$ cat src/rtl/paddle_encoder.sv
// Quadrature encoder + button front end for one pong paddle: sync, optional debounce, x4 decode, saturated position.
// Optional debounce filters are compiled in with `define PADDLE_DEBOUNCE_EN.
module paddle_encoder #(
    parameter logic [10:0] SCR_H      = 11'd20,
    parameter logic [10:0] PAD_H      = 11'd4,
    parameter logic [10:0] STEP       = 11'd1,
    parameter int unsigned DEB_CYCLES = 8,
    parameter logic [10:0] POS_INIT   = (SCR_H - PAD_H) / 2
) (
    input  logic        CLK,
    input  logic        RST,
    input  logic        ENC_QA,
    input  logic        ENC_QB,
    input  logic        BUTTON,
    output logic [10:0] POS,
    output logic        MOVE,
    output logic        DIR,
    output logic        ERR,
    output logic        BTN_PRESS
);

    localparam int unsigned PW = 11;
    localparam int unsigned AW = 12;
    localparam logic [AW-1:0] POS_MAX = AW'(SCR_H) - AW'(PAD_H);

    if (DEB_CYCLES == 0 || PAD_H == 11'd0 || PAD_H > SCR_H) begin : g_param_bad
        $error("paddle_encoder: illegal parameter set");
    end

    // bit 2 = button, bit 1 = channel A, bit 0 = channel B
    logic [2:0] raw;
    logic [2:0] sync1;
    logic [2:0] sync2;
    logic [2:0] filt;

    assign raw = {BUTTON, ENC_QA, ENC_QB};

    // 2-FF synchronizers, idle-high so reset exit is transition-free
    always_ff @(posedge CLK or negedge RST) begin
        if (!RST) begin
            sync1 <= 3'b111;
            sync2 <= 3'b111;
        end else begin
            sync1 <= raw;
            sync2 <= sync1;
        end
    end

`ifdef PADDLE_DEBOUNCE_EN
    localparam int unsigned CW = (DEB_CYCLES < 2) ? 1 : $clog2(DEB_CYCLES);

    logic [CW-1:0] deb_cnt [3];

    // accept a new level after DEB_CYCLES consecutive differing cycles
    always_ff @(posedge CLK or negedge RST) begin
        if (!RST) begin
            filt <= 3'b111;
            for (int i = 0; i < 3; i++) deb_cnt[i] <= '0;
        end else begin
            for (int i = 0; i < 3; i++) begin
                if (sync2[i] == filt[i]) begin
                    deb_cnt[i] <= '0;
                end else if (deb_cnt[i] == CW'(DEB_CYCLES - 1)) begin
                    filt[i]    <= sync2[i];
                    deb_cnt[i] <= '0;
                end else begin
                    deb_cnt[i] <= deb_cnt[i] + CW'(1);
                end
            end
        end
    end
`else
    assign filt = sync2;
`endif

    logic [1:0]    prev_ab;
    logic          btn_prev;
    logic          fwd;
    logic          rev;
    logic          ill;
    logic [AW-1:0] pos_sum;
    logic [AW-1:0] pos_up;
    logic [AW-1:0] pos_dn;
    logic [PW-1:0] pos_nxt;
    logic          dir_nxt;
    logic          move_nxt;
    logic          err_nxt;
    logic          btn_nxt;

    // Gray-code transition classification on {prev, cur}
    always_comb begin
        fwd = 1'b0;
        rev = 1'b0;
        ill = 1'b0;
        case ({prev_ab, filt[1:0]})
            4'b1101, 4'b0100, 4'b0010, 4'b1011: fwd = 1'b1;
            4'b1110, 4'b1000, 4'b0001, 4'b0111: rev = 1'b1;
            4'b1100, 4'b0011, 4'b0110, 4'b1001: ill = 1'b1;
            default: ;
        endcase
    end

    assign pos_sum = {1'b0, POS} + {1'b0, STEP};
    assign pos_up  = (pos_sum > POS_MAX) ? POS_MAX : pos_sum;
    assign pos_dn  = (POS < STEP) ? '0 : {1'b0, POS - STEP};

    always_comb begin
        pos_nxt = POS;
        dir_nxt = DIR;
        err_nxt = 1'b0;
        if (fwd) begin
            pos_nxt = PW'(pos_up);
            dir_nxt = 1'b1;
        end else if (rev) begin
            pos_nxt = PW'(pos_dn);
            dir_nxt = 1'b0;
        end else if (ill) begin
            err_nxt = 1'b1;
        end
        move_nxt = (pos_nxt != POS);
        btn_nxt  = btn_prev & ~filt[2];
    end

    always_ff @(posedge CLK or negedge RST) begin
        if (!RST) begin
            prev_ab   <= 2'b11;
            btn_prev  <= 1'b1;
            POS       <= POS_INIT;
            DIR       <= 1'b0;
            MOVE      <= 1'b0;
            ERR       <= 1'b0;
            BTN_PRESS <= 1'b0;
        end else begin
            prev_ab   <= filt[1:0];
            btn_prev  <= filt[2];
            POS       <= pos_nxt;
            DIR       <= dir_nxt;
            MOVE      <= move_nxt;
            ERR       <= err_nxt;
            BTN_PRESS <= btn_nxt;
        end
    end

endmodule

$ cat config.mk
export PLATFORM = asap7
export DESIGN_NAME = paddle_encoder
export DESIGN_NICKNAME = d
export VERILOG_FILES = /design/src/rtl/paddle_encoder.sv
export SDC_FILE = /design/constraint.sdc
export NUM_CORES = 1
export LEC_CHECK = 0
export ABC_AREA = 1
export ABC_CLOCK_PERIOD_IN_PS = 230
export BUFFER_PORTS_ARGS = -buffer_cell BUFx2_ASAP7_75t_R
export CAP_MARGIN = 10
export CORE_UTILIZATION = 41
export CORNER = BC
export CTS_CLUSTER_SIZE = 8
export DETAILED_ROUTE_END_ITERATION = 7
export PLACE_DENSITY = 0.71
export SYNTH_ARGS = -nofsm -noshare
export SYNTH_HDL_FRONTEND = slang
export SYNTH_SLANG_ARGS = --single-unit
export TNS_END_PERCENT = 50
$ cat constraint.sdc
# times in ps, capacitances in fF
create_clock -name CLK -period 230 [get_ports CLK]
set_input_delay 0 -clock CLK [delete_from_list [all_inputs] [get_ports CLK]]
set_output_delay 0 -clock CLK [all_outputs]
set_load 3 [all_outputs]
Word-level counts from Yosys, hierarchy flattened:

Index checks and enable logic that the tools add are counted.
Widths: inputs -> output; s select.

* output and inout bits: 15
* flip-flop bits (word level): 24
* word-level logic and storage cells: 44
* bits of input ports: 5

* equality and inequality tests: 13
* add/subtract/negate cells: 2
* bitwise gates (word level): 2
* magnitude comparators: 2
* reduce and logical (&&, ||, !) cells: 4
* multiplexer cells: 12

Operators by type and width (number)
* $mux 11: 4
* $eq 4x4->1 const B: 6
* $add 11x1->12 const B: 1
* $eq 4x3->1 const B: 3
* $gt 12x5->1 const B: 1
* $reduce_or 4->1: 3
* $lt 11x1->1 const B: 1
* $ne 11x11->1: 1
* $sub 11x1->11 const B: 1
* $eq 4x2->1 const B: 2
* $mux 1: 8
* $eq 4x1->1 const B: 1
* $reduce_bool 2->1: 1
* $and 1x1->1: 1
* $not 1->1: 1

Longest topological paths before layout:

Gate-level depths: netlist of the first run.

* word-level depth: 6
* mapped depth: 11
* depth with buffers taken out: 11

Least setup slack after synthesis of the first run:

OpenSTA, ideal clock, no wires.

* path kind: flip-flop to flip-flop
* start: register sync2[0] (netlist: filt[0])
* end: register MOVE
* arrival time: 212.2 ps
* library setup time: 14.8 ps
* data required time: 215.2 ps
* buffers on the path: 0
* period minus slack after synthesis: 227.0 ps
* cell stages (with the launch flop): 10
* slack: 3.0 ps
* cells stage by stage: DFFASRHQNx1 > XNOR2x1 > NAND2x2 > INVx2 > AOI21x1 > AOI21x1 > XOR2x2 > NAND2x1 > NOR2x1 > NAND2x2

* longest elaborated chain between the ends: 6
* elaborated cells on any way between the ends: 15
* those cells by class: eq/ne: 9; mux: 4; reduce/logical: 2

Ends and longest elaborated chain
* start: declaration: RTL line 33 `logic [2:0] sync2;`
* start signal: assignment: RTL line 45 `sync2 <= sync1;`
* $eq 4x4->1 (tied with other cells): RTL line 95 `case ({prev_ab, filt[1:0]})`
* $reduce_or 4->1: RTL line 95
* $mux 1: RTL line 95
* $mux 11: RTL line 114 `end else if (rev) begin`
* $mux 11 (*): RTL line 111 `if (fwd) begin`
* $ne 11x11->1 (*): RTL line 120 `move_nxt = (pos_nxt != POS);`
* via move_nxt: RTL line 86 `logic move_nxt;`
* end signal: assignment: RTL line 138 `MOVE <= move_nxt;`
* end: declaration: RTL line 16 `output logic MOVE,`

The timed path passes the listed nets; every way through them passes the cells marked *.
A chain may end at the register's enable or synchronous reset.

Worst setup path after layout of the first run:

* start: register sync2[1] (netlist: filt[1])
* end: register MOVE

* longest elaborated chain between the ends: 6
* elaborated cells on any way between the ends: 15
* those cells by class: eq/ne: 9; mux: 4; reduce/logical: 2

Ends and longest elaborated chain
* $eq 4x4->1 (tied with other cells): RTL line 95
* $reduce_or 4->1: RTL line 95
* $mux 1: RTL line 95
* $mux 11: RTL line 114
* $mux 11 (*): RTL line 111
* via pos_nxt[3]: RTL line 84 `logic [PW-1:0] pos_nxt;`
* $ne 11x11->1 (*): RTL line 120
* via move_nxt: RTL line 86

Marked as above.

==> results of run 1 <==
## registers in the layout, indices dropped and copies added, names as in the netlist
signal,count
sync1,3
POS,11
filt,3
btn_prev,1
prev_ab,2
ERR,1
DIR,1
BTN_PRESS,1
MOVE,1
## per-stage QoR
step	total power, µW	hold WS [ps]	utilization [%]	area, µm²	instances
after floorplan	673	-25.8	-	22.7	180
after CTS	834	4.45	54.6	27.7	279
after global routing	872	4.07	55.9	28.4	286
final	842	1.93	55.9	28.4	286
after detailed placement	755	1.10	51.4	26.1	257
after global placement	756	1.07	51.4	26.1	257
## kinds of logic (layout without fill, tap and decap cells)
logic type	after synthesis	count (layout)	synth area share, %
DFF	24	24	42.0
xor gates and xnor gates	11	11	8.34
and+or+nand+nor	61	61	28.9
buffers and inverters	34	88	7.40
other	1	24	0.202
AOI/OAI and AO/OA	26	26	13.2
## cell type report
class | count | area [µm²] | share of cell area, %
Clock buffer | 3 | 0.219 | 0.770
Clock inverter | 1 | 0.0729 | 0.257
Inverter | 32 | 1.43 | 5.03
Multi-Input combinational cell | 98 | 11.0 | 38.6
Sequential cell | 24 | 9.10 | 32.0
Tap cell | 52 | 1.52 | 5.34
Tie cell | 24 | 1.05 | 3.69
Timing Repair Buffer | 52 | 4.05 | 14.3
## report_power, final
group	switching, µW	internal [µW]
combinational	329	227
sequential	39.9	172
clock	53.4	20.6
total	423	420
## routing by layer
layer | wire length [µm] | vias to the layer above | track usage, % | share of wire (%)
M4 | 22 | 11 | 1.65 | 5.9
M3 | 179 | 48 | 10.8 | 48
M7 | 0 | - | 0 | 0
M6 | 0 | 0 | 0 | 0
M5 | 10 | 0 | 1.82 | 2.7
M1 | - | 605 | - | -
M2 | 158 | 823 | 12.3 | 43
## repair_timing
item	4_1_cts	5_1_grt
hold endpoints to repair	27	0
pin swaps	0	7
hold buffers	15	0
setup endpoints to repair	1	1
resized for setup	0	1
cloned	0	0
setup buffers	3	7
## tightest hold or removal path, delay by kind of cell
family	cells	cell delay, ps
buf+inv	4	71
## cells in the final DEF, fill, tap and decap left out, drive strengths merged
| cell | instances |
|---|---|
| OR5 | 1 |
| XNOR2 | 4 |
| OR4 | 1 |
| XOR2 | 7 |
| OA21 | 4 |
| OR3 | 1 |
| AOI21 | 6 |
| TIEHI | 24 |
| AO32 | 1 |
| NAND3 | 5 |
| AND2 | 3 |
| INV | 33 |
| BUF | 55 |
| OA211 | 1 |
| NOR3 | 3 |
| AO21 | 4 |
| OAI21 | 10 |
| DFFASRHQN | 24 |
| NAND2 | 24 |
| NOR2 | 23 |
## how the worst min path moves through the flow
stage | slack [ps] | start | endpoint | cells past startpoint
final | 2 | RST | BTN_PRESS | 4
after CTS | 4 | RST | BTN_PRESS | 4
after detailed placement | 1 | ENC_QA | sync1[1] | 1
after global placement | 1 | ENC_QA | sync1[1] | 1
after global routing | 4 | RST | BTN_PRESS | 4
after floorplan | -26 | RST | POS[3] | 0
==> out/metrics.yaml, run 1 <==
grt_max_degree: 25
dp_slack_ps: 2.35
cp-startpoint: "filt[1]"
hold_viol: 0
hpwl_um: 271
crit_top_cell: "NOR2x2"
synth.top_cell.area_share_pct: 42.0
period_share_pct: 97.2
drive_gt1_share_pct: 34.2
yosysMostFrequentCell: "INVx1"
relSlewSlack_pct: 71.5
grt_pass1_wl_um: 612
final_nets: 240
diodes: 0
antenna_left: 0
synth_common_cells: "30 x INVx1, 24 x DFFASRHQNx1, 21 x NAND2x1, 21 x NOR2x1, 10 x OAI21x1"
peakVddDrop_uv: 5780
synth_area_leaders: "DFFASRHQNx1 42%, NAND2x1 8.5%, NOR2x1 8.5%"
htreeDepth: 1
rr_endpoint: "MOVE"
yosysTopAreaCell: "DFFASRHQNx1"
fill_cells: 272
tightest_slew_ps: 91.2
status: "finished, final reports clean"
ys_async_sr_fraction_pct: 100
track_usage_pct: 5.44
grt_overflow_total: 0
rrSetupSlack_ps: 6
crit_path_start_kind: "register"
cts.sinks: 24
vias: 1487
first_pass_iters: 4
worst_hold_path_type: "primary input to asynchronous set/reset pin"
leakagePower_uw: 0.0145
start_util_pct: 42.7
cts_root_buf: "BUFx2"
drc_errors: 0
cts.clk_slew.worst_paths_ps: 34
die_area_um2: 85.9
r2r-start: "filt[1]"
area_growth_pct: 31.2
setup_viol: 0
wire_per_inst_um: 1.29
syn_inst: 157
seq_area_frac_synth_pct: 42.0
p_per_area_nw_per_um2: 29600
criticalPathCategory: "register to register"
ys_warn_count: 1
synthFlopType: "DFFASRHQNx1"
fin_ws_ps: 6.48
viasPerCell: 5.20
path_cells: "XOR2x2, NOR2x2, BUFx3, AOI21x1, NOR2x1, OAI21x1, NAND2x1, NAND3x1, NOR2x2, NAND2x2"
slew_viol_final: 0
netlist-cell-type-count: 25
grt_pass1_vias: 1450
wl_um: 370
syn_avg_cell_area_um2: 0.138
cts_buffer_depth: 2
cts_tree: "built"
finClkSkew_ps: 3.81
slowest_stage: "DFFASRHQNx1"
ios: 20
cp.required_ps: 255
fin_setup_tns_ps: 0
endpoint_kind: "register"
period_minus_slack_ps: 224
critPathBufInv: 1
arrival_ps: 249
ys_seq_elements: 24
cts_buffers: 3
worst-path-stages: 10
syn-cell-area_um2: 21.7
core_um2: 50.8
cp_top_family: "simple AND/OR/NAND/NOR gates"
clk_latency_ps: 38
cap_violations: 0
fp.dieW_um: 9.27
endpoint: "MOVE"
fmax_mhz: 4470
io_buffers: 19
critPathMaxFanout: 5
r2r_cells: 10
cpPeakStageDelay_ps: 54
gp_congestion: 0.488
dr.first_iter.drc_count: 13
die_y_um: 9.27
rows: 26
No activity file was read; power rests on OpenSTA's default activity.
==> run 2, diff against run 1 <==
- ABC_AREA: 1 -> unset
- CTS_CLUSTER_SIZE: 8 -> 16
- REMOVE_ABC_BUFFERS: unset -> 1
==> run 2 against run 1 <==
  * Fmax grew 7.7%
  * Power fell by 33%
  * Flip-flop and latch count unchanged
  * Sequential share of layout area increased by 6.3 points
  * Clock power down 3.8%
  * Worst setup slack improved by 16 ps
  * Die area shrank 12%
  * Register-to-register slack better by 16 ps
  * Combinational power shrank 47%
  * Utilization fell by 0.76 points
  * Largest cell class is now registers
==> out/metrics.yaml, run 2 <==
period_share_pct: 90.2
ios: 20
netlist-cell-type-count: 28
grt_pass1_vias: 1309
yosysMostFrequentCell: "DFFASRHQNx1"
antenna_left: 0
arrival_ps: 232
start_util_pct: 42.9
ys_warn_count: 1
period_minus_slack_ps: 208
syn-cell-area_um2: 18.4
cts_setup_buffers: 0
diodes: 0
p_per_area_nw_per_um2: 23800
fp.dieW_um: 8.71
fin_util_pct: 55.2
vias: 1299
cts.sinks: 24
synth_area_leaders: "DFFASRHQNx1 49%, INVx1 5.0%, AOI21x1 4.4%"
cts_buffer_depth: 2
fin_setup_tns_ps: 0
reg_top3: "POS x11, filt x3, sync1 x3"
r2r_cells: 5
finalPower_uw: 566
grt_pass1_wl_um: 554
dr.first_iter.drc_count: 33
rsz0062_at_grt: "no"
fill_cells: 247
drc_errors: 0
cts_buffers: 3
crit_path_start_kind: "register"
dr_wl_m3_um: 162
finClkSkew_ps: 4.04
synth_common_cells: "24 x DFFASRHQNx1, 21 x INVx1"
hpwl_um: 233
critPathMaxFanout: 10
area_growth_pct: 28.8
syn_avg_cell_area_um2: 0.151
synth_compound_area_share_pct: 18.5
ys_async_sr_fraction_pct: 100
viasPerCell: 5.60
hold_viol: 0
htreeDepth: 1
criticalPathCategory: "register to register"
grt_overflow_total: 0
cts.clk_slew.worst_paths_ps: 31
cts_root_buf: "BUFx2"
syn_inst: 122
grt_max_degree: 25
endpoint_kind: "register"
rrSetupSlack_ps: 22
worst_hold_path_type: "primary input to asynchronous set/reset pin"
stdcell_count: 232
core_um2: 43.0
status: "finished, final reports clean"
seq_area_um2: 9.10
synth.top_cell.area_share_pct: 49.3
drive_gt1_share_pct: 39.1
multiInputGateArea_um2: 8.08
wl_um: 311
synthSimpleGateAreaFrac_pct: 20.1
synth_comb_area_leader: "simple AND/OR/NAND/NOR gates"
r2r-start: "filt[0]"
relSlewSlack_pct: 72.8
cts_tree: "built"
peakVddDrop_uv: 4020
seq_area_frac_synth_pct: 49.3
rows: 24
clk_latency_ps: 37
synthAdderAreaFrac_pct: 0
gp_congestion: 0.486
cap_violations: 0
holdWs_ps: 4.48
leakagePower_uw: 0.0112
die_y_um: 8.71
regMostFlops: "POS"
final_nets: 190
largest_reg_flops: 11
slew_viol_final: 0
routed-wl-m4_um: 23
synthFlopType: "DFFASRHQNx1"
cp.required_ps: 255
rr_endpoint: "POS[1]"
first_pass_iters: 3
dp_cells: 213
wire_per_inst_um: 1.34
synth-xor-area-share_pct: 5.22
final_common_cell: "BUFx2"
setup_viol: 0
ys_seq_elements: 24
die_area_um2: 75.8
fmax_mhz: 4820
io_buffers: 19
yosysTopAreaCell: "DFFASRHQNx1"
m2Wirelength_um: 107
track_usage_pct: 5.59
final_cell_mix: "37 x BUFx2, 24 x DFFASRHQNx1, 24 x TIEHIx1"
tightest_slew_ps: 86.9
-- run 2: cell count changes after synthesis, moves of 4 or more --
cell     before  now
NAND2x1      21    3
NAND3x1       5    1
AND3x1        0    6
INVx1        30   21
NOR2x1       21    7
OAI21x1      10    3
AND2x2        3    7
-- run 2: per-stage QoR --
stage / cell area, µm² / setup WS [ps]
2_1_floorplan: 19.1 / 38.1
3_3_place_gp: 22.4 / 31.0
3_5_place_dp: 22.4 / 27.9
4_1_cts: 23.8 / 23.0
5_1_grt: 23.8 / 14.5
6_report: 23.8 / 22.5
-- run 2: worst max-delay path by stage --
stage / startpoint / endpoint / slack [ps] / cells past startpoint
detailed placement: filt[0] / POS[1] / 28 / 5
floorplan: filt[0] / POS[9] / 38 / 5
CTS: filt[0] / POS[1] / 23 / 5
global route: filt[0] / POS[1] / 15 / 5
finish: filt[0] / POS[1] / 22 / 5
global placement: filt[0] / POS[1] / 31 / 5
-- run 2: repair_timing --
action                                  CTS  global route
endpoints found under the setup margin    0             0
gates resized for setup                   0             0
endpoints found under the hold margin    27             0
hold buffers                             15             0
-- run 2: cell type report --
cell class / instances / area share, %
clock inverters: 1 / 0.307
inverters: 21 / 3.87
multi-input cells: 72 / 34.0
well taps: 48 / 5.89
clock buffers: 3 / 0.921
tie cells: 24 / 4.42
repair buffers: 39 / 12.3
flip-flops and latches: 24 / 38.3
-- run 2: per-layer routing --
| metal | part of all wire (%) | track usage [%] | up-vias |
|---|---|---|---|
| M6 | 0 | 0 | 0 |
| M4 | 7.4 | 1.13 | 15 |
| M5 | 5.8 | 3.00 | 0 |
| M3 | 52 | 12.1 | 65 |
| M1 | - | - | 504 |
| M7 | 0 | 0 | - |
| M2 | 34 | 10.9 | 715 |
-- run 2: report_power, final --
| part | internal, µW | switching, µW | total [µW] | leakage, µW |
|---|---|---|---|---|
| logic | 135 | 157 | 293 | 0.00830 |
| clock network | 20.5 | 50.6 | 71.2 | 0.000179 |
| registers | 166 | 35.6 | 202 | 0.00272 |
| total | 322 | 244 | 566 | 0.0112 |
-- run 2: logic make-up (layout without fill, tap and decap cells) --
kind of cell / after synthesis / count (layout)
flops: 24 / 24
compound gates: 29 / 29
simple gates: 37 / 37
buf+inv: 25 / 64
xor+xnor: 6 / 6
other cells: 1 / 24
-- run 2: critical path: stages, from the launching register on --
cell	delay [ps]
DFFASRHQNx1	53
XNOR2x2	38
AND2x2	29
AOI21x1	31
AO221x1	27
OA21x2	16
==> run 3, diff against run 2 <==
- ABC_CLOCK_PERIOD_IN_PS: 230 -> 170
- CELL_PAD_IN_SITES_DETAIL_PLACEMENT: unset -> 1
- CELL_PAD_IN_SITES_GLOBAL_PLACEMENT: unset -> 1
- CORE_ASPECT_RATIO: unset -> 0.75
- PLACE_DENSITY: 0.71 -> 0.83
- clock period: 230 -> 170 ps (I/O delays scaled with it)
==> run 3 against run 2 <==
  * The flow now finishes with violations (negative setup slack)
  * Die area grew 0.36%
  * Clock skew decreased by 0.36 ps
  * Flip-flop and latch count stayed put
  * First-iteration DRC count down 30%
  * Combinational power up 78%
  * Sequential share of layout area is 4.6 points lower
  * Clock power grew 34%
  * Final cell count increased by 11%
  * Cell area up 14%
  * Non-clock buffer count grew 32
==> out/metrics.yaml, run 3 (same netlist as run 2, synthesis figures left out) <==
status: "finished with violations"
violations: "negative setup slack"
final_area_um2: 27.0
reg_top3: "POS x11, filt x3, sync1 x3"
hold_viol: 0
wire_per_inst_um: 1.49
cp-startpoint: "filt[0]"
io_buffers: 19
wl_um: 385
ios: 20
vias: 1445
viasPerCell: 5.60
slew_viol_final: 0
fp.dieW_um: 9.74
cts_buffer_depth: 2
fin_util_pct: 62.0
cts.clk_slew.worst_paths_ps: 30
grt_max_degree: 25
htreeDepth: 1
final_cell_mix: "37 x BUFx2, 30 x BUFx3, 24 x DFFASRHQNx1, 24 x TIEHIx1, 21 x INVx1"
dp_cells: 233
cts_buffers: 3
criticalPathCategory: "register to register"
cts_tree: "built"
r2r-start: "filt[0]"
worst_hold_path_type: "primary input to asynchronous set/reset pin"
tightest_slew_ps: 90.4
drc_errors: 0
clk_latency_ps: 37
fill_cells: 343
m2Wirelength_um: 152
gp_congestion: 0.558
period_share_pct: 110
track_usage_pct: 6.70
dr.first_iter.drc_count: 23
arrival_ps: 213
cap_violations: 0
critPathMaxFanout: 7
core_um2: 43.5
grt_pass1_wl_um: 660
die_y_um: 7.81
dr_wl_m3_um: 192
diodes: 0
seq_area_um2: 9.10
period_minus_slack_ps: 187
final_nets: 222
relSlewSlack_pct: 71.7
regMostFlops: "POS"
rows: 21
cts.sinks: 24
final_common_cell: "BUFx2"
crit_path_start_kind: "register"
peakVddDrop_uv: 10500
antenna_left: 0
p_per_area_nw_per_um2: 32400
grt_overflow_total: 0
finClkSkew_ps: 3.68
area_growth_pct: 46.2
die_area_um2: 76.1
drive_gt1_share_pct: 49.1
cts_root_buf: "BUFx2"
endpoint_kind: "register"
leakagePower_uw: 0.0149
largest_reg_flops: 11
setup_viol: 11
holdWs_ps: 5.12
multiInputGateArea_um2: 8.25
grt_pass1_vias: 1474
fmax_mhz: 5340
first_pass_iters: 2
cp.required_ps: 195
routed-wl-m4_um: 28
start_util_pct: 42.4
stdcell_count: 258
fin_ws_ps: -17.3
hpwl_um: 288
rsz0062_at_grt: "yes"
rrSetupSlack_ps: -17
post_dp_cell_area_um2: 24.6
==> run 3: cell types whose count changed in the layout (fill, tap and decap cells not counted) <==
cell / before / now
BUFx3: 5 / 30
BUFx6f: 0 / 7
AND3x1: 6 / 5
AND3x4: 0 / 1
NAND2x1: 3 / 2
NAND2x2: 0 / 1
==> run 3: timing repair <==
| item | in CTS | in global routing |
|---|---|---|
| hold endpoints to repair | 27 | 0 |
| hold buffers | 15 | 0 |
| setup endpoints to repair | 12 | 12 |
| setup buffers | 4 | 2 |
| pin swaps | 6 | 7 |
| gates resized for setup | 6 | 4 |
==> run 3: area by class of cell <==
type / count / area share (%)
Clock buffer: 3 / 0.811
Clock inverter: 1 / 0.270
Inverter: 21 / 3.41
Multi-Input combinational cell: 72 / 30.6
Sequential cell: 24 / 33.7
Tap cell: 42 / 4.54
Tie cell: 24 / 3.89
Timing Repair Buffer: 71 / 22.7
==> run 3: final timing paths <==
path,endpoint,depth (start not counted)
worst max-delay path,POS[1],5
worst min-delay path,POS[2],4
worst max register to register,POS[1],5
worst min register to register,filt[0],1
max in group asynchronous,filt[0],4
min in group CLK,sync1[0],5
==> run 3: critical path, stage by stage, from the launching register on <==
cell	delay (ps)
DFFASRHQNx1	49
XNOR2x2	35
AND2x2	26
AOI21x1	23
AO221x1	25
OA21x2	16
==> run 3: report_power, final <==
group	internal (µW)	switching, µW	total [µW]
sequential	226	31.3	258
clock	27.7	67.7	95.4
combinational	259	262	521
total	513	361	874
==> run 3: per-stage QoR <==
step                TNS [ps]  setup WS, ps  total power [µW]
floorplan               -140         -21.9               573
global placement       -66.3         -10.2               748
detailed placement     -99.6         -15.8               757
CTS                     -119         -15.3               873
global route            -191         -21.2               907
finish                  -139         -17.3               874
==> run 3: per-layer routing <==
metal	share of wire [%]	vias up	GRT usage, %
M1	-	568	-
M4	7.3	13	1.36
M6	0	0	0
M5	3.1	0	1.93
M7	0	-	0
M2	39	791	14.6
M3	50	73	14.7
